--- src/rtl/alu_cmd_sequencer.sv ---
// Command buffer and issue controller in front of a combinational ALU.
// Commands {sel, a, b} are queued in a small circular FIFO. One command at a
// time is popped into registered ALU operands. The ALU result is then latched
// into a result register that has its own valid/ready handshake.
module alu_cmd_sequencer #(
  parameter int DEPTH = 4,
  parameter int W     = 8
) (
  input  logic                   clk,
  input  logic                   reset,
  input  logic                   cmd_valid,
  output logic                   cmd_ready,
  input  logic [3:0]             cmd_sel,
  input  logic [W-1:0]           cmd_a,
  input  logic [W-1:0]           cmd_b,
  output logic [3:0]             alu_sel,
  output logic [W-1:0]           alu_a,
  output logic [W-1:0]           alu_b,
  input  logic [W-1:0]           alu_x,
  output logic                   res_valid,
  input  logic                   res_ready,
  output logic [W-1:0]           res_data,
  output logic [3:0]             res_sel,
  output logic [$clog2(DEPTH):0] count,
  output logic                   busy
);

  localparam int AW = $clog2(DEPTH);
  localparam logic [AW:0] FULL = (AW+1)'(DEPTH);

  typedef enum logic [1:0] {IDLE, ISSUE, HOLD} state_t;

  state_t          state_reg, state_next;
  logic [3:0]      sel_mem [DEPTH];
  logic [W-1:0]    a_mem   [DEPTH];
  logic [W-1:0]    b_mem   [DEPTH];
  logic [AW-1:0]   wr_ptr_reg, rd_ptr_reg;
  logic [AW:0]     count_reg;
  logic [3:0]      alu_sel_reg, res_sel_reg;
  logic [W-1:0]    alu_a_reg, alu_b_reg, res_data_reg;
  logic            push, pop, capture;

  // Ready is forced low during reset so nothing is accepted at the reset edge.
  assign cmd_ready = (count_reg < FULL) & ~reset;
  assign push      = cmd_valid & cmd_ready;

  // FIFO storage: each entry loads only when the write pointer addresses it.
  // Contents need no reset; the pointers and count define what is valid.
  for (genvar gi = 0; gi < DEPTH; gi++) begin : g_entry
    always_ff @(posedge clk) begin
      if (push && (wr_ptr_reg == AW'(gi))) begin
        sel_mem[gi] <= cmd_sel;
        a_mem[gi]   <= cmd_a;
        b_mem[gi]   <= cmd_b;
      end
    end
  end

  // Pointers wrap naturally because DEPTH is a power of two.
  // Count tracks occupancy; a push and a pop in the same cycle cancel.
  always_ff @(posedge clk) begin
    if (reset) begin
      wr_ptr_reg <= '0;
      rd_ptr_reg <= '0;
      count_reg  <= '0;
    end else begin
      if (push) wr_ptr_reg <= wr_ptr_reg + 1'b1;
      if (pop)  rd_ptr_reg <= rd_ptr_reg + 1'b1;
      case ({push, pop})
        2'b10:   count_reg <= count_reg + 1'b1;
        2'b01:   count_reg <= count_reg - 1'b1;
        default: count_reg <= count_reg;
      endcase
    end
  end

  // Issue FSM state register.
  always_ff @(posedge clk) begin
    if (reset) state_reg <= IDLE;
    else       state_reg <= state_next;
  end

  // Next-state logic. Pop reads the registered count, so a command pushed
  // into an empty FIFO is first seen by the FSM in the cycle after the push.
  always_comb begin
    state_next = state_reg;
    pop        = 1'b0;
    capture    = 1'b0;
    case (state_reg)
      IDLE: begin
        if (count_reg != '0) begin
          pop        = 1'b1;
          state_next = ISSUE;
        end
      end
      ISSUE: begin
        capture    = 1'b1;
        state_next = HOLD;
      end
      HOLD: begin
        if (res_ready) begin
          if (count_reg != '0) begin
            pop        = 1'b1;
            state_next = ISSUE;
          end else begin
            state_next = IDLE;
          end
        end
      end
      default: state_next = IDLE;
    endcase
  end

  // Operand registers change only on a pop and otherwise hold the last command.
  always_ff @(posedge clk) begin
    if (reset) begin
      alu_sel_reg <= '0;
      alu_a_reg   <= '0;
      alu_b_reg   <= '0;
    end else if (pop) begin
      alu_sel_reg <= sel_mem[rd_ptr_reg];
      alu_a_reg   <= a_mem[rd_ptr_reg];
      alu_b_reg   <= b_mem[rd_ptr_reg];
    end
  end

  // The result register loads once per issue. It stays stable through HOLD.
  always_ff @(posedge clk) begin
    if (reset) begin
      res_data_reg <= '0;
      res_sel_reg  <= '0;
    end else if (capture) begin
      res_data_reg <= alu_x;
      res_sel_reg  <= alu_sel_reg;
    end
  end

  // A result is valid exactly while the FSM waits in HOLD for the consumer.
  assign res_valid = (state_reg == HOLD);
  assign busy      = (state_reg != IDLE) || (count_reg != '0);
  assign count     = count_reg;
  assign alu_sel   = alu_sel_reg;
  assign alu_a     = alu_a_reg;
  assign alu_b     = alu_b_reg;
  assign res_data  = res_data_reg;
  assign res_sel   = res_sel_reg;

endmodule
--- config.mk ---
export PLATFORM = ihp-sg13g2
export DESIGN_NAME = alu_cmd_sequencer
export DESIGN_NICKNAME = d
export VERILOG_FILES = /design/src/rtl/alu_cmd_sequencer.sv
export SDC_FILE = /design/constraint.sdc
export NUM_CORES = 1
export LEC_CHECK = 0
export BUFFER_PORTS_ARGS = -buffer_cell sg13g2_buf_2
export CORE_UTILIZATION = 25
export DETAILED_ROUTE_END_ITERATION = 6
export PLACE_DENSITY_LB_ADDON = 0.1
export SYNTH_ARGS = -nofsm -noshare
export SYNTH_HDL_FRONTEND = slang
export SYNTH_SLANG_ARGS = --single-unit
--- constraint.sdc ---
create_clock -name clk -period 2.3 [get_ports clk]
set_clock_uncertainty 0.05 [all_clocks]
set_input_delay 0.46 -clock clk [delete_from_list [all_inputs] [get_ports clk]]
set_output_delay 0.46 -clock clk [all_outputs]
set_load 0.05 [all_outputs]
==> results of run 1 <==
cell families (layout without fill, tap and decap cells):
family	count (synthesis)	count (layout)	share of synthesized area, %
simple gates	98	98	8.57
xor+xnor	5	5	0.732
buf+inv	33	162	4.81
mux	100	100	22.3
compound gates	40	40	3.70
flops	121	121	59.8
other cells	1	121	0.0732
Yosys cell counts, types with 2 or more instances:
cell               n  area (sq um)
sg13g2_nand2_1    50           363
sg13g2_buf_4       6          87.1
sg13g2_nor2_1      8          58.1
sg13g2_mux2_1     80          1450
sg13g2_inv_1       4          21.8
sg13g2_buf_8      12           283
sg13g2_nor2b_1     3          27.2
sg13g2_xnor2_1     3          43.5
sg13g2_nor3_2      4          65.3
sg13g2_mux4_1     20           762
sg13g2_a21oi_1    37           336
sg13g2_buf_1       7          50.8
sg13g2_o21ai_1     2          18.1
sg13g2_dfrbpq_1  121          5930
sg13g2_buf_2       3          27.2
sg13g2_nand3b_1    2          25.4
sg13g2_nor4_1      2          21.8
sg13g2_nand3_1     3          27.2
sg13g2_xor2_1      2          29.0
sg13g2_nand2b_1   21           191
cells in the final DEF, fill, tap and decap left out, drive strengths merged, types with 3 or more instances in the layout:
cell type / count
mux4: 20
nor3: 4
inv: 12
nand3: 3
xnor2: 3
dfrbpq: 121
nand2: 50
a21oi: 37
tiehi: 121
nor2b: 3
nor4: 3
nand2b: 22
nor2: 9
buf: 150
mux2: 80
worst min-delay path, stage by stage:
cell and delay (ps):
sg13g2_buf_2 60, sg13g2_nand2_1 30, sg13g2_a21oi_1 50
where the power goes:
part | switching [mW] | total [mW] | internal (mW)
sequential | 0.227 | 3.83 | 3.61
clock | 0.810 | 2.88 | 2.07
combinational | 0.675 | 1.41 | 0.738
total | 1.71 | 8.12 | 6.41
path summary, 6_finish.rpt:
| check | endpoint | slack (ps) | depth (start not counted) |
|---|---|---|---|
| setup / recovery | busy | 760 | 3 |
| hold / removal | res_data[0] | 220 | 3 |
| setup reg to reg | alu_b[6] | 890 | 6 |
| hold reg to reg | res_data[1] | 250 | 2 |
through the flow:
stage	utilization [%]	setup slack, ps	hold WS, ps	cell area [sq um]
floorplan	-	789	249	10800
global placement	28.7	620	236	11200
detailed placement	28.7	597	243	11200
CTS	32.7	732	188	12800
global route	32.7	674	194	12800
finish	32.7	761	215	12800
layer usage:
layer	GRT usage, %	vias up	part of all wire, %
Metal5	0	-	0
Metal3	8.48	6	51
Metal1	-	1891	-
Metal2	10.3	1528	49
Metal4	0	0	0.19
final cells by class:
class / instances / area (sq um) / area share (%)
clock buffer: 49 / 1500 / 11.8
multi-input combinational: 243 / 3500 / 27.4
timing repair buffer: 101 / 884 / 6.92
clock inverter: 7 / 38.1 / 0.299
sequential: 121 / 5930 / 46.4
tie: 121 / 878 / 6.88
inverter: 5 / 29.0 / 0.227
==> results.txt, run 1 <==
The run finished, with violations left. The final reports fail on max-fanout violations. The worst setup path is of the flip-flop to output pin kind. After detailed routing, the number of remaining DRC violations is 0. STA classifies the critical path endpoint as an output pin.

Among cell families on the critical path, the largest total delay comes from simple AND/OR/NAND/NOR gates. The remaining global-route overflow came out at 0. The count of input and output buffers is 69.

The number of gates resized after CTS was 0. After synthesis the netlist holds a flip-flop and latch count of 121. Measured against its own limit, the worst slew margin works out to 80.6%. The number of setup violations in the final report is 0. Total power for the finished layout comes to 8.12 mW. The first-iteration detailed-routing DRC count came out at 110. Data on the critical path arrives at its endpoint at 1030 ps. The detailed placer's ending HPWL is 13,600 um. Post-CTS timing repair inserted 0 buffers for setup. For this run, the number of Yosys warnings is 1. After detailed routing, the total wire length is 18,500 um. The count of final hold-check violations is 0. The overall die area is 0.0548 sq mm. In the final layout, the registers with the most flip-flops are a_mem: 32 flops, b_mem: 32 flops, sel_mem: 16 flops. The number of clock sinks is 121. The max-slew violation count came out at 0.

The via count of the first global-routing pass is 3,893. The class of the worst hold path is input port to flip-flop. Setup repair after global routing left no endpoint under its margin. The number of maximum-capacitance violations came out at 0. The detailed-route vias per instance came out at 5.29. The final-stage net count is 674. Excluding fillers, the count of instances in the completed layout stands at 647. The Metal3 layer wire length in the routed design is 9380 um.

The final antenna diode count is 0. The mean cell area of the mapped netlist is 24.9 sq um. Compared with the post-synthesis result, the final layout area differs by 28.7%.

The layout has 2,522 filler cells. The required time at the worst-slack endpoint is 1790 ps. The die span in x came out at 234 um. The final critical path takes up 66.9% of the cycle. The most critical setup path has its startpoint at count[0].

Dividing the detail-routed wire length by the instance count gives 28.6 um. TritonCTS built the clock tree. The final weighted congestion in routability-driven placement came out at 0.464. The detailed-route via count came out at 3,425.

The clock root buffer master is sg13g2_buf_8. The worst setup path is launched from a flip-flop. The most used flip-flop cell after synthesis is sg13g2_dfrbpq_1.

The leakage component of the power came out at 1720 nW. The global-route wire length before repair came out at 28,100 um. The number of primary I/O pins is 70. The longest clock path from root to sink contains 3 buffers. On the critical path, the stage with the largest delay is an instance of sg13g2_dfrbpq_1. The clock edge transition at the registers on the reported setup and hold paths came out at 30 ps. The length of routed wiring on Metal2 came out at 9070 um. The post-route minimum period is 1540 ps.

For this run, the detailed router's first-pass iteration total came to 4. The number of max-fanout violations in the final report came to 1. Counting tap cells, the placed design contains a total of 591 instances. Counting distinct cell types in the post-synthesis netlist gives 28. The effective utilization at floorplan came out at 25.4%.

Entering global routing, the biggest net connects 17 pins. The synthesized netlist cell count came out at 398. The layout cell share with drive strength beyond 1 came out at 20.4%. The tap cell instance count came out at 0. The biggest fanout along the worst timing path is 7.

Adding up every negative setup slack in the final design gives 0 ps. The hold-fix buffer count after cts came out at 0. On the worst path, the slowest cell contributes a delay of 250 ps. The sequential share of the synthesized area came out at 59.8%. In this run the remaining antenna-violating nets after routing total 0. At the later pin of the worst-skew pair, clock insertion delay measures 360 ps.

The signal on the critical path passes through nor3_2 -> nand3_1 -> buf_2. The total power per unit cell area came out at 637 mW/mm^2. At the pin with the least slew margin, the transition time is 485 ps. The worst hold path begins at alu_x[0]. The vertical extent of the die came out at 234 um. The wire length on Metal4 is 36 um. The core area came out at 0.0391 sq mm. The total CTS buffers came out at 49. The initial antenna violation count is 0. The row count is 52.

In this run the critical register-to-register path is launched from count[0]. In this run the number of H-tree levels came out at 5. Global routing used 4.66% of the available tracks. Together, buffers and inverters on the worst path number 1. Static timing analysis puts the maximum clock frequency at 650 MHz. The largest voltage drop on the vdd net came out at 5.76 mV. Summing every instance area after synthesis gives 0.00991 sq mm.
No activity file was read; power rests on OpenSTA's default activity.
==> inputs of run 2 (changes only) <==
ABC_AREA = 1   (was default)
clock period = 1.5 ns   (was 2.3 ns; I/O delays follow)
==> results.txt, run 2 <==
The flow ran to the end, but the final reports show violations. The final reports fail on max-fanout violations. The slew at the pin closest to its max-slew limit came out at 309 ps (-176 ps).

The proportion of netlist area held by the largest area contributor is 59.4% (-0.40 points). The sequential cell area came out at 0.00593 sq mm (unchanged). The worst-case register-to-register setup slack came out at 260 ps (-630 ps). The distinct cell type count of the synthesized netlist is 23 (-18%).

The global-route wire length before repair is 30,600 um (+8.9%). The tap cell instance count is 0 (unchanged). The detailed-route vias per instance was 5.20 (-1.7%). The total CTS buffers was 49 (unchanged).

The largest voltage drop on the vdd net came to 30.6 mV (+430%). The number of instances resized during post-cts repair came out at 0 (unchanged). sg13g2_dfrbpq_1 is the most common cell in the netlist.

The effective utilization at floorplan is 25.5% (+0.11 points). The layout cell share with drive strength beyond 1 is 17.1% (-3.3 points). Leaving out fill and tap cells, the most frequent cells in the layout are 121 x sg13g2_dfrbpq_1, 121 x sg13g2_tiehi, 117 x sg13g2_o21ai_1.

The power consumption is 12.6 mW (+55%). The number of clock sinks is 121 (unchanged). The overall die area came to 0.0551 sq mm (+0.58%). The critical path ends at busy. The residual antenna-violating net count after detailed routing came out at 0 (unchanged). Setup repair after global routing left no endpoint under its margin. The mean cell area of the mapped netlist is 17.3 sq um (-31%). The post-synthesis instance area came out at 0.00998 sq mm (+0.68%). The wire length on Metal4 is 46 um (+28%). The required time at the worst-slack endpoint is 1150 ps (-640 ps).

The biggest fanout along the worst timing path is 5 (-2). The worst path arrival time is 990 ps (-40 ps). The slowest stage cell on the critical path is sg13g2_dfrbpq_1. The final antenna diode count was 0 (unchanged). The worst path needs 1340 ps of the cycle, external delays included. The largest registers in the layout are a_mem: 32 flops, b_mem: 32 flops, sel_mem: 16 flops. The length of routed wiring on Metal2 came to 9530 um (+5.1%). The largest net degree at the start of global routing is 17 (unchanged).

The clock network latency to the later pin of the worst-skew pair came to 370 ps (about the same). The endpoint of the worst-slack reg-to-reg timing path is a_mem[0][3]. The final weighted congestion in routability-driven placement came out at 0.462 (-0.47%). The max-slew violation count was 0 (unchanged). The timing startpoint of the critical path is count[0]. The launch instance of the worst register-to-register path is count[2].

The setup TNS is 0 ps (unchanged). Yosys attributes the largest share of cell area to sg13g2_dfrbpq_1 59%, sg13g2_o21ai_1 11%, sg13g2_nand2_1 6.3%. The via count of the first global-routing pass is 4,733 (+22%). The flip-flop and latch count after synthesis is 121 (unchanged).

The setup path with the least slack is of type flip-flop to output pin. The combined area of the multi-input logic cells came out at 0.00325 sq mm (-7.3%). The number of max-fanout violations in the final report is 1 (unchanged).

The post-CTS setup repair buffer count came out at 0 (unchanged). The core area is 0.0392 sq mm (+0.24%). The leakage component of the power is 1690 nW (-1.5%). The final clock period utilization by the worst path came out at 89.5%.

The Metal3 layer wire length in the routed design was 10,100 um (+8.0%). Ranked by instance count, the synthesized netlist is headed by 121 x sg13g2_dfrbpq_1, 117 x sg13g2_o21ai_1, 87 x sg13g2_nand2_1, 65 x sg13g2_inv_1, 57 x sg13g2_a21oi_1. The overall routing resource usage came out at 4.93% (+0.26 points). The final routed DRC violation total came out at 0 (unchanged). The routed wire length per instance is 23.4 um (-18%). The detailed placer's ending HPWL is 15,100 um (+11%).

The number of maximum-capacitance violations is 0 (unchanged). The initial antenna violation count is 0 (unchanged). The detailed-route via count is 4,382 (+28%). The synthesized netlist cell count came out at 578 (+45%). The clock edge transition at the registers on the reported setup and hold paths is 20 ps (about the same).

The fill cell instance count of the final layout is 2,585 (+2.5%). The library cell with the largest summed area after synthesis is sg13g2_dfrbpq_1. The critical path endpoint category is an output pin.

The count of final hold-check violations came out at 0 (unchanged). The tree is rooted in a sg13g2_buf_8. The number of search-and-repair iterations in the first detailed-routing pass is 4 (unchanged). The layout overhead on the synthesized area came out at 31.5%. The final-stage net count came out at 869 (+29%). The Yosys warning count is 1 (unchanged). The H-tree depth reported by CTS was 5 (unchanged). The most used flip-flop cell after synthesis is sg13g2_dfrbpq_1. The first-iteration detailed-routing DRC count is 107 (-2.7%). The sequential share of the synthesized area is 59.4% (-0.40 points). The number of setup violations in the final report is 0 (unchanged). STA classifies the critical path startpoint as a flip-flop. The tightest min-delay check is of the input port to flip-flop type.

The count of placed standard cells in the final layout, fillers left out came to 842 (+30%). The total placed cells including tap cells came out at 786 (+33%). The longest individual stage delay on the worst path was 210 ps (-40 ps). The number of primary I/O pins came out at 70 (unchanged).

The row count was 52 (unchanged). The hold-fix buffer count after cts came to 0 (unchanged). The headroom to the max-slew limit came out at 87.7% (+7.0 points).

The die span in x was 235 um (+0.29%). The total wire length after detailed routing is 19,700 um (+6.6%). The cell depth of the worst flop-to-flop path is 7 (+1). The CTS tree is built. Walking the worst path, the cells encountered are nor2_2 -> buf_2 -> nand4_1 -> buf_4. The count of input and output buffers was 69 (unchanged).

The remaining global-route overflow came to 0 (unchanged). For this run, the top clock speed supported by timing is 745 MHz. The vertical extent of the die is 235 um (+0.29%). The number of buffers on the longest clock path was 3 (unchanged). The total power per unit cell area came out at 958 mW/mm^2 (+51%).
[run 2: cell count changes in the layout (fill, tap and decap cells not counted), moves of 20 or more]
cell            previous run  this run
sg13g2_nand2_1            50        87
sg13g2_inv_1              11        72
sg13g2_a21oi_1            37        57
sg13g2_mux4_1             20         0
sg13g2_mux2_1             80        19
sg13g2_o21ai_1             2       117
[run 2: area by class of cell]
| class | instances | share of cell area, % |
|---|---|---|
| clock buffer | 49 | 11.5 |
| clock inverter | 7 | 0.290 |
| inverter | 67 | 2.81 |
| multi-input combinational | 350 | 24.7 |
| sequential | 121 | 45.2 |
| tie | 121 | 6.69 |
| timing repair buffer | 127 | 8.85 |
[run 2: per-stage QoR]
step | hold WS [ps] | util [%] | area [sq um] | setup WS (ps)
global placement | 225 | 29.6 | 11600 | 124
finish | 49.7 | 33.5 | 13100 | 157
detailed placement | 230 | 29.6 | 11600 | 62.0
CTS | 21.5 | 33.5 | 13100 | 43.3
floorplan | 215 | - | 10900 | 209
global route | 16.0 | 33.5 | 13100 | 29.8
[run 2: worst min-delay path by stage]
stage / from / end / slack (ps) / cells after the start
after floorplan: a_mem[3][0] / a_mem[3][0] / 220 / 2
after global placement: a_mem[3][7] / a_mem[3][7] / 220 / 2
after detailed placement: a_mem[3][5] / a_mem[3][5] / 230 / 2
after CTS: alu_x[3] / res_data[3] / 20 / 3
after global routing: alu_x[3] / res_data[3] / 20 / 3
final: alu_x[2] / res_data[2] / 50 / 3
[run 2: worst max-delay path: cells and delay by family (launching register included)]
family                 cells  cell delay [ps]
buffers and inverters      2              240
DFF                        1              210
and+or+nand+nor            2              180
[run 2: routing by layer]
layer / global-route usage (%) / vias to the layer above / part of all wire (%)
Metal1: - / 2424 / -
Metal3: 9.07 / 12 / 51
Metal2: 10.8 / 1946 / 48
Metal4: 0 / 0 / 0.23
Metal5: 0 / - / 0
[run 2: report_power, final]
group,internal (mW),switching [mW]
Clock,3.17,1.25
Sequential,5.42,0.270
Combinational,0.882,1.59
Total,9.47,3.11
[run 2: cells by family (layout without fill, tap and decap cells)]
logic type / count (synthesis) / in the layout / share of synthesized area, %
other: 1 / 121 / 0.0727
and+or+nand+nor: 136 / 136 / 10.8
buffers and inverters: 106 / 250 / 8.04
DFF: 121 / 121 / 59.4
muxes: 20 / 20 / 3.65
AOI/OAI and AO/OA: 194 / 194 / 18.0
==> inputs of run 3 (changes only) <==
GPL_TIMING_DRIVEN = 0   (was default)
HOLD_SLACK_MARGIN = 0.05   (was default)
==> results.txt, run 3 (same netlist as run 2, synthesis figures left out) <==
The run finished, with violations left. The checks that failed: max-fanout violations. The largest voltage drop on the vdd net came out at 17.5 mV (-43%). The max-slew violation count is 0 (unchanged). The post-route minimum period came out at 1360 ps (+15.4 ps). TritonCTS built the clock tree.

The worst setup path is captured at a flip-flop. The layout cell share with drive strength beyond 1 came out at 19.1% (+2.0 points). The number of setup violations in the final report was 0 (unchanged). Setup repair after global routing left no endpoint under its margin. The count of placed standard cells in the final layout, fillers left out was 867 (+3.0%). The switching power as a share of total power was 25.9% (+1.1 points). The clock edge transition at the registers on the reported setup and hold paths is 20 ps (about the same).

The critical path class is flip-flop to flip-flop. The portion of total power attributed to the clock network came out at 34.6% (-0.5 points). The row count is 52 (unchanged). The number of buffers on the longest clock path was 3 (unchanged). The combinational power share is 21.1% (+1.4 points). The via count of the first global-routing pass came out at 5,044 (+6.6%). The remaining global-route overflow is 0 (unchanged). The initial antenna violation count was 0 (unchanged).

The largest net degree at the start of global routing came out at 17 (unchanged). The total placed cells including tap cells came out at 802 (+2.0%). The sequential cell area came out at 0.00593 sq mm (unchanged). The effective utilization at floorplan is 25.5% (unchanged). The layout overhead on the synthesized area came out at 34.6%. The detailed placer's ending HPWL came out at 19,100 um (+27%). The number of max-fanout violations in the final report came out at 1 (unchanged). The sequential share of power is 44.3% (-0.9 points). The fill cell instance count of the final layout was 2,602 (+0.66%).

The routed wire length per instance is 29.0 um (+24%). The final-stage net count came to 894 (+2.9%). The overall die area is 0.0551 sq mm (unchanged). The first-iteration detailed-routing DRC count is 221 (+110%).

The final weighted congestion in routability-driven placement came out at 0.463 (+0.13%). The combined area of the multi-input logic cells is 0.00325 sq mm (unchanged). The length of routed wiring on Metal2 is 13,100 um (+37%).

The clock network latency to the later pin of the worst-skew pair came out at 370 ps (about the same). The total power per unit cell area was 954 mW/mm^2 (-0.45%). The headroom to the max-slew limit is 87.4% (-0.30 points). The required time at the worst-slack endpoint is 1690 ps (+540 ps).

The power consumption was 12.8 mW (+1.9%). The setup TNS was 0 ps (unchanged). STA classifies the critical path startpoint as a flip-flop. The leakage component of the power is 1680 nW (-1.1%). The final clock period utilization by the worst path came to 90.6% (+1.0 points). The H-tree depth reported by CTS is 5 (unchanged). The number of maximum-capacitance violations was 0 (unchanged). The overall routing resource usage was 6.20% (+1.3 points). The residual antenna-violating net count after detailed routing is 0 (unchanged). The die span in x is 235 um (unchanged).

The wire length on Metal4 is 473 um (+930%). The final routed DRC violation total came out at 0 (unchanged). The vertical extent of the die is 235 um (unchanged). The detailed-route via count is 4,685 (+6.9%). The number of search-and-repair iterations in the first detailed-routing pass came to 4 (unchanged). The internal portion of total power is 9.50 mW (+0.36%). The count of input and output buffers is 68 (-1.4%).

The count of final hold-check violations came out at 0 (unchanged). The number of clock sinks was 121 (unchanged). The maximum clock frequency came to 736 MHz (-1.1%). The total CTS buffers came out at 49 (unchanged).

The final antenna diode count is 0 (unchanged). The global-route wire length before repair is 37,000 um (+21%). The switching power total was 3.31 mW (+6.5%). The detailed-route vias per instance is 5.40 (+3.8%). In the layout the commonest cells are 121 x sg13g2_dfrbpq_1, 121 x sg13g2_tiehi, 117 x sg13g2_o21ai_1. The total wire length after detailed routing came out at 25,200 um (+28%).

The number of primary I/O pins is 70 (unchanged). The worst path arrival time came to 1550 ps (+560 ps). The core area is 0.0392 sq mm (unchanged). The biggest fanout along the worst timing path is 8 (+3). The Metal3 layer wire length in the routed design came out at 11,600 um (+14%). Signal routing reaches up to Metal5. The path class of the tightest hold or removal check is input port to flip-flop. The slew at the pin closest to its max-slew limit is 317 ps (+7.44 ps). The tap cell instance count came out at 0 (unchanged). The clock root buffer master is sg13g2_buf_8. The final core utilization came out at 34.3% (+0.79 points). The largest registers in the layout are a_mem: 32 flops, b_mem: 32 flops, sel_mem: 16 flops.
## run 3: per-stage QoR
stage | hold slack, ps | cell area, sq um | worst slack [ps]
global route | 55.3 | 13400 | 7.01
global placement | 226 | 11500 | 239
CTS | 52.8 | 13400 | 37.6
detailed placement | 228 | 11700 | -21.9
floorplan | 215 | 10900 | 209
finish | 82.6 | 13400 | 142
## run 3: area by class of cell
type | instances | share of cell area (%)
clock inverters | 7 | 0.284
multi-input cells | 350 | 24.2
tie cells | 121 | 6.54
flip-flops and latches | 121 | 44.1
repair buffers | 113 | 7.71
inverters | 67 | 2.74
plain buffers | 39 | 3.23
clock buffers | 49 | 11.2
## run 3: worst paths after layout
check / slack, ps / startpoint / cells past startpoint / to
setup / recovery: 140 / rd_ptr_reg[0] / 7 / alu_sel[0]
hold / removal: 80 / reset / 4 / count[2]
setup reg to reg: 140 / rd_ptr_reg[0] / 7 / alu_sel[0]
hold reg to reg: 230 / sel_mem[3][2] / 2 / sel_mem[3][2]
## run 3: power groups by stage
stage	combinational (mW)	clock, mW	sequential [mW]
3_3_place_gp	2.57	0	5.69
3_5_place_dp	2.72	0	5.71
4_1_cts	2.75	4.49	5.68
2_1_floorplan	1.34	0	6.10
6_report	2.70	4.44	5.67
5_1_grt	3.01	4.66	5.74
## run 3: repair_timing
action / 4_1_cts / 5_1_grt
hold buffers: 9 / 0
setup buffers: 0 / 0
setup endpoints to repair: 0 / 15
resized for setup: 0 / 7
hold endpoints to repair: 13 / 0
## run 3: worst max-delay path, stage by stage (launching register included)
cell and delay (ps):
sg13g2_dfrbpq_1 170, sg13g2_buf_2 130, sg13g2_inv_1 110, sg13g2_buf_2 120
sg13g2_buf_1 230, sg13g2_a21oi_1 130, sg13g2_a22oi_1 180, sg13g2_a21oi_1 100
## run 3: layer usage
metal,up-vias,GRT usage [%]
Metal1,2479,-
Metal2,2127,14.5
Metal3,75,10.5
Metal4,4,0.182
Metal5,-,0
